### config.mk
export PLATFORM = ihp-sg13g2
export DESIGN_NAME = udp_receiver
export DESIGN_NICKNAME = d
export VERILOG_FILES = /design/src/rtl/udp_pkg.sv /design/src/rtl/udp_rx_buffer.sv /design/src/rtl/udp_receiver.sv
export SDC_FILE = /design/constraint.sdc
export NUM_CORES = 1
export LEC_CHECK = 0
export ABC_CLOCK_PERIOD_IN_PS = 1200
export BUFFER_PORTS_ARGS = -buffer_cell sg13g2_buf_2
export CORE_ASPECT_RATIO = 0.9
export CORE_MARGIN = 24
export CORE_UTILIZATION = 55
export DETAILED_ROUTE_END_ITERATION = 10
export HOLD_SLACK_MARGIN = 0.15
export PLACE_DENSITY = 0.78
export SLEW_MARGIN = 20
export SYNTH_ARGS = -nofsm -noshare
export SYNTH_HDL_FRONTEND = slang
export SYNTH_SLANG_ARGS = --single-unit
### constraint.sdc
create_clock -name clk -period 1.2 [get_ports clk]
set_input_delay 0.24 -clock clk [delete_from_list [all_inputs] [get_ports clk]]
set_output_delay 0.24 -clock clk [all_outputs]
set_load 0.01 [all_outputs]
### src/rtl/udp_pkg.sv
// udp_pkg: constants and types shared by the UDP test-pattern sender and
// receiver. HELLO_BYTES holds "Hello World" with byte 0 in the top octet.
package udp_pkg;
  localparam int LEN_W     = 8;
  localparam int HELLO_LEN = 11;
  localparam logic [HELLO_LEN*8-1:0] HELLO_BYTES = 88'h48_65_6C_6C_6F_20_57_6F_72_6C_64;

  typedef enum logic {IDLE, RECV} udp_rx_state_t;

  // Byte idx of the pattern; 0 for idx beyond the pattern (caller flags those).
  function automatic logic [7:0] hello_byte(input logic [LEN_W-1:0] idx);
    logic [7:0] b;
    b = '0;
    for (int i = 0; i < HELLO_LEN; i++)
      if (int'(idx) == i) b = HELLO_BYTES[(HELLO_LEN-1-i)*8 +: 8];
    return b;
  endfunction
endpackage

### src/rtl/udp_rx_buffer.sv
// udp_rx_buffer: DEPTH x 8 simple dual-port RAM.
//   clk, rst_n            : clock, async active-low reset (read register only)
//   we_i/waddr_i/wdata_i  : write port
//   raddr_i -> rdata_o    : registered read port, 1-cycle latency
// Read and write to the same address in one cycle returns the old byte.
module udp_rx_buffer #(
  parameter int DEPTH = 16,
  parameter int AW    = $clog2(DEPTH)
) (
  input  logic          clk,
  input  logic          rst_n,
  input  logic          we_i,
  input  logic [AW-1:0] waddr_i,
  input  logic [7:0]    wdata_i,
  input  logic [AW-1:0] raddr_i,
  output logic [7:0]    rdata_o
);
  logic [7:0] mem_q [DEPTH];

  // Storage array intentionally has no reset.
  always_ff @(posedge clk)
    if (we_i) mem_q[waddr_i] <= wdata_i;

  always_ff @(posedge clk or negedge rst_n)
    if (!rst_n) rdata_o <= '0;
    else        rdata_o <= mem_q[raddr_i];
endmodule

### src/rtl/udp_receiver.sv
// udp_receiver: captures a framed byte stream into a local buffer, counts
// the frame length and checks it against the "Hello World" pattern.
//   clk, rst_n        : clock, async active-low reset
//   rx_data, rx_valid : byte stream; a frame is a maximal run of rx_valid=1
//   rd_addr -> rd_data: registered buffer read port
//   busy              : frame in progress
//   frame_done        : 1-cycle pulse once a frame ends; status valid from then
//   frame_len/_match/_ovf : status of the last completed frame
module udp_receiver
  import udp_pkg::*;
#(
  parameter int MAX_LEN = 16,
  parameter int ADDR_W  = $clog2(MAX_LEN)
) (
  input  logic              clk,
  input  logic              rst_n,
  input  logic [7:0]        rx_data,
  input  logic              rx_valid,
  input  logic [ADDR_W-1:0] rd_addr,
  output logic [7:0]        rd_data,
  output logic              busy,
  output logic              frame_done,
  output logic [LEN_W-1:0]  frame_len,
  output logic              frame_match,
  output logic              frame_ovf
);
  localparam logic [LEN_W-1:0] HLEN    = LEN_W'(HELLO_LEN);
  localparam logic [LEN_W-1:0] CNT_MAX = '1;

  udp_rx_state_t    state_q;
  logic [LEN_W-1:0] cnt_q;
  logic             ovf_q, mis_q;
  logic             busy_q, done_q, match_q, fovf_q;
  logic [LEN_W-1:0] len_q;

  logic              in_room, byte_bad, wr_en;
  logic [LEN_W-1:0]  idx;
  logic [ADDR_W-1:0] wr_addr;

  // In IDLE the incoming byte is byte 0 of a new frame regardless of the
  // stale count left over from the previous frame.
  always_comb begin
    idx      = (state_q == IDLE) ? '0 : cnt_q;
    in_room  = int'(idx) < MAX_LEN;
    wr_en    = rx_valid && in_room;
    wr_addr  = ADDR_W'(idx);
    byte_bad = (idx >= HLEN) || (rx_data != hello_byte(idx));
  end

  udp_rx_buffer #(.DEPTH(MAX_LEN), .AW(ADDR_W)) u_buf (
    .clk    (clk),
    .rst_n  (rst_n),
    .we_i   (wr_en),
    .waddr_i(wr_addr),
    .wdata_i(rx_data),
    .raddr_i(rd_addr),
    .rdata_o(rd_data)
  );

  always_ff @(posedge clk or negedge rst_n) begin
    if (!rst_n) begin
      state_q <= IDLE;
      cnt_q   <= '0;
      ovf_q   <= 1'b0;
      mis_q   <= 1'b0;
      busy_q  <= 1'b0;
      done_q  <= 1'b0;
      len_q   <= '0;
      match_q <= 1'b0;
      fovf_q  <= 1'b0;
    end else begin
      done_q <= 1'b0;
      case (state_q)
        IDLE: if (rx_valid) begin
          state_q <= RECV;
          busy_q  <= 1'b1;
          cnt_q   <= LEN_W'(1);
          ovf_q   <= 1'b0;
          mis_q   <= byte_bad;
        end
        RECV: if (rx_valid) begin
          if (!in_room)         ovf_q <= 1'b1;
          if (cnt_q != CNT_MAX) cnt_q <= cnt_q + LEN_W'(1);
          if (byte_bad)         mis_q <= 1'b1;
        end else begin
          state_q <= IDLE;
          busy_q  <= 1'b0;
          done_q  <= 1'b1;
          len_q   <= cnt_q;
          match_q <= !mis_q && (cnt_q == HLEN) && !ovf_q;
          fovf_q  <= ovf_q;
        end
        default: state_q <= IDLE;
      endcase
    end
  end

  assign busy        = busy_q;
  assign frame_done  = done_q;
  assign frame_len   = len_q;
  assign frame_match = match_q;
  assign frame_ovf   = fovf_q;
endmodule

==> results of run 1 <==
## cells by family (layout without fill, tap and decap cells)
kind of cell / count (synthesis) / count (layout) / synth area share (%)
AOI/OAI and AO/OA: 50 / 50 / 3.55
DFF: 159 / 159 / 56.1
buffers and inverters: 73 / 242 / 5.68
and+or+nand+nor: 85 / 85 / 6.41
muxes: 168 / 168 / 27.7
other: 1 / 128 / 0.0523
xor gates and xnor gates: 5 / 5 / 0.523
## Yosys cell counts
master | instances | share of area, %
xnor2_1 | 2 | 0.21
a22oi_1 | 6 | 0.47
buf_4 | 9 | 0.94
tiehi | 1 | 0.052
or3_1 | 1 | 0.091
nand3b_1 | 2 | 0.18
a21o_1 | 2 | 0.18
buf_2 | 8 | 0.52
nor2_1 | 10 | 0.52
xor2_1 | 3 | 0.31
mux4_1 | 40 | 11
buf_16 | 1 | 0.33
nor2b_1 | 4 | 0.26
buf_8 | 10 | 1.7
nor3_2 | 7 | 0.82
dfrbpq_1 | 159 | 56
nand2_1 | 20 | 1.0
and2_1 | 3 | 0.20
nor4_2 | 7 | 1.1
mux2_1 | 128 | 17
and4_1 | 1 | 0.10
or2_1 | 1 | 0.065
nand4_1 | 1 | 0.078
nand2b_1 | 8 | 0.52
buf_1 | 33 | 1.7
nor3_1 | 9 | 0.59
nor2_2 | 1 | 0.078
inv_1 | 12 | 0.47
and3_2 | 1 | 0.091
a221oi_1 | 4 | 0.42
a21oi_1 | 15 | 0.98
nand2_2 | 2 | 0.16
nand3_1 | 4 | 0.26
o21ai_1 | 23 | 1.5
nor4_1 | 2 | 0.16
and3_1 | 1 | 0.091
## state kept, by name, indices dropped and copies added (netlist names)
register       count
u_buf.mem_q      128
busy               1
u_buf.rdata_o      8
ovf_q              1
frame_match        1
frame_done         1
state_q            1
frame_ovf          1
cnt_q              8
frame_len          8
mis_q              1
## cell type report
class                      instances  share of cell area (%)
inverter                          12                   0.370
clock buffer                      50                    8.56
sequential                       159                    44.1
timing repair buffer             179                    11.1
clock inverter                     1                  0.0308
tie                              128                    5.26
multi-input combinational        308                    30.6
## metal layers
layer / GRT usage [%] / part of all wire (%) / wire length (um)
Metal2: 21.9 / 53 / 14900
Metal3: 13.4 / 42 / 11700
Metal4: 0.300 / 4.5 / 1250
Metal5: 0 / 0.11 / 32
## cell usage in the layout, fill, tap and decap left out, drive strengths merged, types with 3 or more instances in the layout
| cell type | instances |
|---|---|
| mux4 | 40 |
| a22oi | 6 |
| mux2 | 128 |
| a21oi | 15 |
| and2 | 3 |
| tiehi | 128 |
| dlygate4sd3 | 7 |
| nand3 | 4 |
| a221oi | 4 |
| nand2b | 8 |
| o21ai | 23 |
| dfrbpq | 159 |
| nor4 | 9 |
| nor2 | 11 |
| inv | 13 |
| buf | 222 |
| nor3 | 16 |
| xor2 | 3 |
| nand2 | 22 |
| nor2b | 4 |
## report_power, final
group	switching, mW	total [mW]	internal [mW]
clock	1.76	5.72	3.96
sequential	0.399	9.12	8.73
combinational	0.900	2.12	1.22
## critical path, stage by stage (launching register included)
cell      delay, ns
dfrbpq_2       0.19
nor4_2         0.17
nand3_1        0.13
buf_4          0.14
buf_8          0.10
nor3_2         0.16
buf_1          0.11
buf_2          0.09
mux2_1         0.16
## path summary, 6_finish.rpt
| path | end | cells past startpoint |
|---|---|---|
| max | u_buf.mem_q[11][4] | 8 |
| min | busy | 3 |
| max reg2reg | u_buf.mem_q[11][4] | 8 |
| min reg2reg | frame_len[5] | 2 |
| max in group asynchronous | u_buf.rdata_o[6] | 3 |
| min in group asynchronous | cnt_q[7] | 2 |
## repair_timing
| item | 4_1_cts | 5_1_grt |
|---|---|---|
| resized for setup | 18 | 29 |
| setup buffers | 12 | 11 |
| cloned | 0 | 0 |
| hold buffers | 7 | 0 |
| hold endpoints to repair | 13 | 0 |
| setup endpoints to repair | 104 | 135 |
| pin swaps | 10 | 21 |
## per-stage QoR
stage,hold WS [ns],setup WS [ns]
after detailed placement,0.281,-0.152
after global placement,0.274,-0.152
after global routing,0.164,-0.227
after CTS,0.166,-0.0852
after floorplan,0.262,-0.0895
final,0.188,-0.161
==> results.json, run 1 <==
{
  "grt_start_max_net_pins": 17,
  "drv_fanout": 1,
  "first_pass_iters": 4,
  "p_total_mw": 17.0,
  "status": "finished with violations",
  "start_util_pct": 56.4,
  "avgSynthCellArea_sq_um": 25.7,
  "clock.fmax_mhz": 735,
  "dp_hpwl_um": 19700,
  "grt_antenna_before_repair": 0,
  "place_congestion": 0.443,
  "stdcell_count": 837,
  "dieWidth_um": 216,
  "clockBufferDepth": 3,
  "worstSkewPairLatency_ns": 0.37,
  "die_area_sq_um": 42800,
  "syn_area_sq_um": 13900,
  "htreeDepth": 5,
  "wire_per_inst_um": 33.3,
  "multi_input_area_sq_um": 5400,
  "violations": "fanout limit, setup timing",
  "maxCapViolCount": 0,
  "grt_usage_pct": 8.67,
  "hold_start": "rx_valid",
  "tightest_slew_ns": 0.308,
  "required_ns": 1.45,
  "utilization_pct": 71.7,
  "cp_data_arrival_time_ns": 1.61,
  "num_io_pins": 35,
  "start_kind": "flip-flop",
  "power_density_nw_per_um2": 961,
  "clk_pin_slew_ns": 0.03,
  "nets": 852,
  "drive_gt1_share_pct": 22.2,
  "synth-seq-area-share_pct": 56.1,
  "synth_cells": 541,
  "antenna_left": 0,
  "post_dp_cell_area_sq_um": 15600,
  "max-vdd-ir-drop_uv": 15500,
  "rows": 39,
  "reg2reg_from": "cnt_q[4]",
  "via_count": 5233,
  "dp_cells": 757,
  "final.setup.tns_ns": -7.05,
  "ys_ff_latch": 159,
  "min_period_ns": 1.36,
  "grt_pass1_vias": 5547,
  "vias_per_cell": 6.25,
  "cts_tree": "built",
  "cts-root-buf": "buf_8",
  "crit_fanout": 8,
  "skew_ns": 0.0157,
  "grt_pass1_wl_um": 41300,
  "chipHeight_um": 199,
  "end_kind": "flip-flop",
  "port-buffer-count": 34,
  "min_path_type": "in2reg",
  "routed_wl_um": 27800,
  "rsz0062_at_grt": "yes",
  "nWellTaps": 0,
  "period_share_pct": 113,
  "grt.overflow.total": 0,
  "post-route-cell-area_sq_um": 17700,
  "drc": 0,
  "max_slew_margin_pct": 87.7,
  "numCtsBuffers": 49,
  "hold_viol": 0,
  "leakage_nw": 589,
  "synth_cell_types": 36,
  "area.sequential_sq_um": 7800,
  "coreArea_sq_um": 24600,
  "setup_viol_count_final": 111,
  "cts_num_sinks": 159,
  "crit_type": "reg2reg",
  "drv_slew": 0,
  "yosysWarningCount": 1,
  "startpoint": "cnt_q[4]",
  "setup_slack_ns": -0.161,
  "area_growth_pct": 27.1,
  "first_iter_violations": 358,
  "r2r_slack_ns": -0.16,
  "nFillCells": 962,
  "n_antenna_cell": 0
}
(Power assumes the default switching activity.)
==> run 2, diff against run 1 <==
==> constraint.sdc (replaced) <==
create_clock -name clk -period 1.2 [get_ports clk]
set_input_delay 0.06 -clock clk [delete_from_list [all_inputs] [get_ports clk]]
set_output_delay 0.06 -clock clk [all_outputs]
set_load 0.01 [all_outputs]
==> run 2 against run 1 <==
The flow still finishes with violations (fanout limit, setup timing). Largest power group unchanged. Register-to-register slack gained 0.04 ns. Critical path depth is the same. Global-route usage shrank 0.15 points. Largest cell class unchanged.
==> results.json, run 2 (synthesis results as in run 1) <==
{
  "setup_viol_count_final": 107,
  "grt_usage_pct": 8.51,
  "drive_gt1_share_pct": 21.2,
  "grt.overflow.total": 0,
  "layout_common_cells": "dfrbpq_1 (153), mux2_1 (128), tiehi (128)",
  "nets": 846,
  "skew_ns": 0.00468,
  "grt_pass1_wl_um": 40800,
  "violations": "fanout limit, setup timing",
  "cts-root-buf": "buf_8",
  "required_ns": 1.45,
  "power_frac_comb_pct": 12.3,
  "coreArea_sq_um": 24600,
  "num_io_pins": 35,
  "rows": 39,
  "cts_num_sinks": 159,
  "clockBufferDepth": 3,
  "maxCapViolCount": 0,
  "grt_antenna_before_repair": 0,
  "drv_fanout": 1,
  "dieWidth_um": 216,
  "start_util_pct": 56.4,
  "rsz0062_at_grt": "yes",
  "pwr-share-clk_pct": 33.9,
  "n_antenna_cell": 0,
  "regMostFlops": "u_buf.mem_q",
  "final.setup.tns_ns": -6.95,
  "r2r_slack_ns": -0.12,
  "crit_top_cell": "buf_4",
  "end_kind": "flip-flop",
  "via_count": 5103,
  "area_growth_pct": 27.0,
  "start_kind": "flip-flop",
  "min_period_ns": 1.32,
  "crit_fanout": 8,
  "max_slew_margin_pct": 89.9,
  "dp_hpwl_um": 18900,
  "largest_reg_flops": 128,
  "numCtsBuffers": 49,
  "nFillCells": 952,
  "tightest_slew_ns": 0.253,
  "drc": 0,
  "worstSkewPairLatency_ns": 0.37,
  "hold_slack_ns": 0.169,
  "final_common_cell": "dfrbpq_1",
  "first_iter_violations": 354,
  "htreeDepth": 5,
  "p_switching_mw": 3.05,
  "max-vdd-ir-drop_uv": 11400,
  "startpoint": "cnt_q[4]",
  "setup_slack_ns": -0.124,
  "place_congestion": 0.445,
  "sw_frac_of_total_pct": 18.0,
  "min_path_type": "in2reg",
  "cts_tree": "built",
  "routed_wl_um": 26300,
  "clk_pin_slew_ns": 0.03,
  "period_share_pct": 110,
  "hold_viol": 0,
  "wire_per_inst_um": 31.7,
  "r2r_cells": 8,
  "seqPwrFrac_pct": 53.8,
  "status": "finished with violations",
  "reg2reg_from": "cnt_q[4]",
  "drv_slew": 0,
  "power_density_nw_per_um2": 962,
  "clock.fmax_mhz": 755,
  "die_area_sq_um": 42800,
  "crit_path_max_incr_delay_ns": 0.19,
  "grt_pass1_vias": 5555,
  "crit_type": "reg2reg",
  "reg2reg_to": "u_buf.mem_q[6][6]",
  "path_cells": "nor4_2 > nand3_1 > buf_4 > buf_4 > nor3_2 > buf_2 > buf_8 > mux2_1",
  "port-buffer-count": 34,
  "grt_start_max_net_pins": 17,
  "cp_data_arrival_time_ns": 1.57,
  "antenna_left": 0,
  "intPower_mw": 13.9,
  "nWellTaps": 0,
  "crit_slowest_cell": "nor4_2",
  "chipHeight_um": 199,
  "critPathCapture": "u_buf.mem_q[6][6]",
  "vias_per_cell": 6.14,
  "first_pass_iters": 6,
  "leakage_nw": 593,
  "pre_cts_slack_ns": -0.0956
}
[run 2: changes by cell type in the layout (fill, tap and decap cells not counted), sizes merged]
cell / before / now
buf: 222 / 210
dlygate4sd3: 7 / 13
[run 2: area by class of cell]
type	instances	area, sq um	share of cell area, %
tie	128	929	5.27
clock buffer	50	1510	8.57
multi-input combinational	308	5370	30.4
clock inverter	1	5.44	0.0309
sequential	159	7800	44.2
inverter	12	65.3	0.370
timing repair buffer	173	1960	11.1
[run 2: layer usage]
metal	routed length, um	up-vias	share of wire, %	track usage, %
Metal2	14600	2383	55	21.7
Metal3	11000	128	42	13.1
Metal4	715	4	2.7	0.114
Metal1	-	2588	-	-
Metal5	9	-	0.034	0
[run 2: how the worst min path moves through the flow]
stage,startpoint,endpoint,slack (ns),depth (start not counted)
after floorplan,rx_valid,state_q,0.09,0
after global placement,rx_valid,state_q,0.19,1
after detailed placement,rx_valid,state_q,0.19,1
after CTS,rd_addr[0],u_buf.rdata_o[1],0.15,3
after global routing,rd_addr[0],u_buf.rdata_o[1],0.16,3
final,rd_addr[0],u_buf.rdata_o[1],0.17,3
[run 2: power by group through the flow]
stage	Sequential (mW)	Clock [mW]	Combinational [mW]
after floorplan	9.03	0	1.46
final	9.12	5.76	2.09
after global placement	9.12	0	1.87
after CTS	9.12	5.77	2.03
after global routing	9.20	6.03	2.26
after detailed placement	9.17	0	1.92
[run 2: critical path: cells and delay by family (launching register included)]
family / cells / cell delay (ns)
multiplexers: 1 / 0.16
AND/OR/NAND/NOR: 3 / 0.43
flip-flops: 1 / 0.18
buffers and inverters: 4 / 0.43
[run 2: repair_timing]
item	in CTS	in global routing
pin swaps	5	7
gates resized for setup	20	31
endpoints found under the setup margin	105	135
hold endpoints to repair	119	0
setup buffers	9	6
hold buffers	13	0
[run 2: metrics by stage]
| step | std cells | area [sq um] | util, % | total power, mW |
|---|---|---|---|---|
| after global routing | 831 | 17600 | 71.6 | 17.5 |
| after detailed placement | 752 | 15500 | 62.9 | 11.1 |
| final | 831 | 17600 | 71.6 | 17.0 |
| after global placement | 752 | 15500 | 62.9 | 11.0 |
| after floorplan | 668 | 14800 | - | 10.5 |
| after CTS | 825 | 17400 | 70.7 | 16.9 |
==> run 3, diff against run 2 <==
SYNTH_HIERARCHICAL = 1   (was not set)
==> run 3 against run 2 <==
Critical path type unchanged. Die area about the same. Cell count down 0.12%. Worst setup slack better by 0.022 ns. Sequential share of layout area up 0.65 points. Highest routed layer is now Metal4. Clock power about the same. Power down 0.11%. Sequential power up 2%. Critical path depth down 1. Clock-buffer cell count up 1. First-iteration DRC count down 19%. Core utilization down 1.3 points. The run still ends with fanout limit, setup timing unresolved. Synthesized cell count up 3.0%.
==> results.json, run 3 <==
{
  "antenna_left": 0,
  "ys_ff_latch": 159,
  "first_pass_iters": 4,
  "grt_pass1_wl_um": 39400,
  "synth.largest_area_cell": "dfrbpq_1",
  "r2r_cells": 7,
  "max-vdd-ir-drop_uv": 8190,
  "grt_usage_pct": 8.17,
  "cts_num_sinks": 159,
  "nFillCells": 991,
  "start_util_pct": 56.2,
  "drv_fanout": 1,
  "dp_hpwl_um": 18300,
  "numCtsBuffers": 49,
  "num_io_pins": 35,
  "rsz0062_at_grt": "yes",
  "dieWidth_um": 216,
  "maxCapViolCount": 0,
  "via_count": 5001,
  "power_density_nw_per_um2": 975,
  "area_growth_pct": 25.1,
  "vias_per_cell": 6.03,
  "post_dp_cell_area_sq_um": 15500,
  "crit_path_max_incr_delay_ns": 0.23,
  "setup_slack_ns": -0.103,
  "crit_slowest_cell": "or4_1",
  "die_area_sq_um": 42800,
  "multi_input_area_sq_um": 5380,
  "end_kind": "flip-flop",
  "period_share_pct": 109,
  "min_period_ns": 1.30,
  "r2r_slack_ns": -0.10,
  "final_common_cell": "dfrbpq_1",
  "worst-path-buf-inv": 2,
  "synth_cells": 557,
  "utilization_pct": 70.4,
  "cp_top_family": "simple AND/OR/NAND/NOR gates",
  "largest_reg_flops": 128,
  "reg2reg_to": "u_buf/mem_q[0][6]",
  "drc": 0,
  "stdcell_count": 830,
  "grt.overflow.total": 0,
  "hold_depth": 5,
  "cts_tree": "built",
  "setup_viol_count_final": 82,
  "skew_ns": 0.00739,
  "place_congestion": 0.533,
  "grt_start_max_net_pins": 17,
  "layout_common_cells": "dfrbpq_1 (154), tiehi (128), mux2_1 (120)",
  "clock.fmax_mhz": 768,
  "post-route-cell-area_sq_um": 17400,
  "cp_data_arrival_time_ns": 1.55,
  "coreArea_sq_um": 24700,
  "avgSynthCellArea_sq_um": 24.9,
  "violations": "fanout limit, setup timing",
  "htreeDepth": 5,
  "tightest_slew_ns": 0.367,
  "critPathCapture": "u_buf/mem_q[0][6]",
  "chipHeight_um": 199,
  "final.setup.tns_ns": -3.34,
  "clk_pin_slew_ns": 0.03,
  "syn_area_sq_um": 13900,
  "cts-root-buf": "buf_8",
  "pre_cts_slack_ns": -0.100,
  "wire_per_inst_um": 30.9,
  "clockBufferDepth": 3,
  "area.sequential_sq_um": 7800,
  "required_ns": 1.44,
  "dp_cells": 757,
  "port-buffer-count": 34,
  "synth_top_area_share_pct": 56.1,
  "drv_slew": 0,
  "worstSkewPairLatency_ns": 0.37,
  "crit_cells": 7,
  "path_cells": "or4_1 > a21oi_2 > nand2b_1 > buf_2 > nor4_2 > buf_8 > mux2_1",
  "first_iter_violations": 286,
  "synth.most_common_cell": "dfrbpq_1",
  "yosysWarningCount": 4,
  "reg2reg_from": "cnt_q[4]",
  "min_path_type": "in2reg",
  "grt_pass1_vias": 5433,
  "synth_ff_type": "dfrbpq_1",
  "synth.area.top_cells": "dfrbpq_1 (56%), mux2_1 (16%), mux4_1 (8.8%)",
  "max_slew_margin_pct": 85.4,
  "hold_viol": 0,
  "crit_type": "reg2reg",
  "routed_wl_um": 25700,
  "leakage_nw": 608,
  "synth_cell_types": 33,
  "crit_fanout": 8,
  "netlist_top_cells_count": "dfrbpq_1 (159), mux2_1 (120), mux4_1 (32)",
  "rows": 39,
  "startpoint": "cnt_q[4]",
  "drive_gt1_share_pct": 19.8,
  "nets": 844,
  "synth-seq-area-share_pct": 56.1,
  "regMostFlops": "u_buf/mem_q",
  "nWellTaps": 0,
  "status": "finished with violations",
  "n_antenna_cell": 0,
  "start_kind": "flip-flop",
  "grt_antenna_before_repair": 0
}
-- run 3: changes by cell type in the layout (fill, tap and decap cells not counted), sizes merged, moves of 8 or more --
cell   change
mux2       +8
a22oi     +18
buf       -23
o21ai      -8
mux4       -8
nor2      +11
-- run 3: how the worst min path moves through the flow --
stage / startpoint / to / slack [ns]
floorplan: rx_valid / state_q / 0.09
global placement: rx_valid / cnt_q[6] / 0.26
detailed placement: rx_valid / cnt_q[6] / 0.26
CTS: rd_addr[0] / u_buf/rdata_o[7] / 0.18
global route: rd_addr[2] / u_buf/rdata_o[0] / 0.20
finish: rd_addr[0] / u_buf/rdata_o[4] / 0.21
-- run 3: area by class of cell --
| type | instances | share of cell area (%) |
|---|---|---|
| multi-input combinational | 328 | 30.9 |
| clock inverter | 1 | 0.0313 |
| tie | 128 | 5.35 |
| sequential | 159 | 44.9 |
| clock buffer | 51 | 8.74 |
| timing repair buffer | 152 | 9.72 |
| inverter | 11 | 0.345 |
-- run 3: cells by family (layout without fill, tap and decap cells) --
family                 after synthesis  count (layout)  share of synthesized area (%)
flip-flops                         159             159                           56.1
AO/OA/AOI/OAI                       53              53                           3.95
other                                1             128                         0.0523
XOR/XNOR                             6               6                          0.627
multiplexers                       168             168                           26.8
buffers and inverters               69             215                           5.80
AND/OR/NAND/NOR                    101             101                           6.74
-- run 3: per-layer routing --
layer   vias to the layer above  track usage (%)  wire length, um
Metal4                        0            0.197              596
Metal5                        -                0                0
Metal1                     2599                -                -
Metal3                      107             13.1            11200
Metal2                     2295             20.2            13900
-- run 3: worst register-to-register path: cells and delay by family (launching register included) --
kind,cells,stage delay (ns)
buffers and inverters,2,0.24
AOI/OAI and AO/OA,1,0.12
and+or+nand+nor,3,0.48
DFF,1,0.18
muxes,1,0.17
-- run 3: where the power goes --
group / switching [mW] / internal, mW
logic: 0.787 / 1.17
registers: 0.437 / 8.82
clock network: 1.76 / 3.97
total: 2.98 / 14.0
-- run 3: metrics by stage --
stage	hold WS (ns)	power [mW]
2_1_floorplan	0.0922	10.6
3_3_place_gp	0.259	11.1
3_5_place_dp	0.260	11.2
4_1_cts	0.182	16.9
5_1_grt	0.204	17.5
6_report	0.207	16.9
-- run 3: what timing repair did --
item | 4_1_cts | 5_1_grt
hold buffers | 16 | 0
setup buffers | 3 | 3
resized for setup | 16 | 7
endpoints found under the hold margin | 91 | 0
pin swaps | 5 | 4
endpoints found under the setup margin | 119 | 136
cloned | 0 | 0
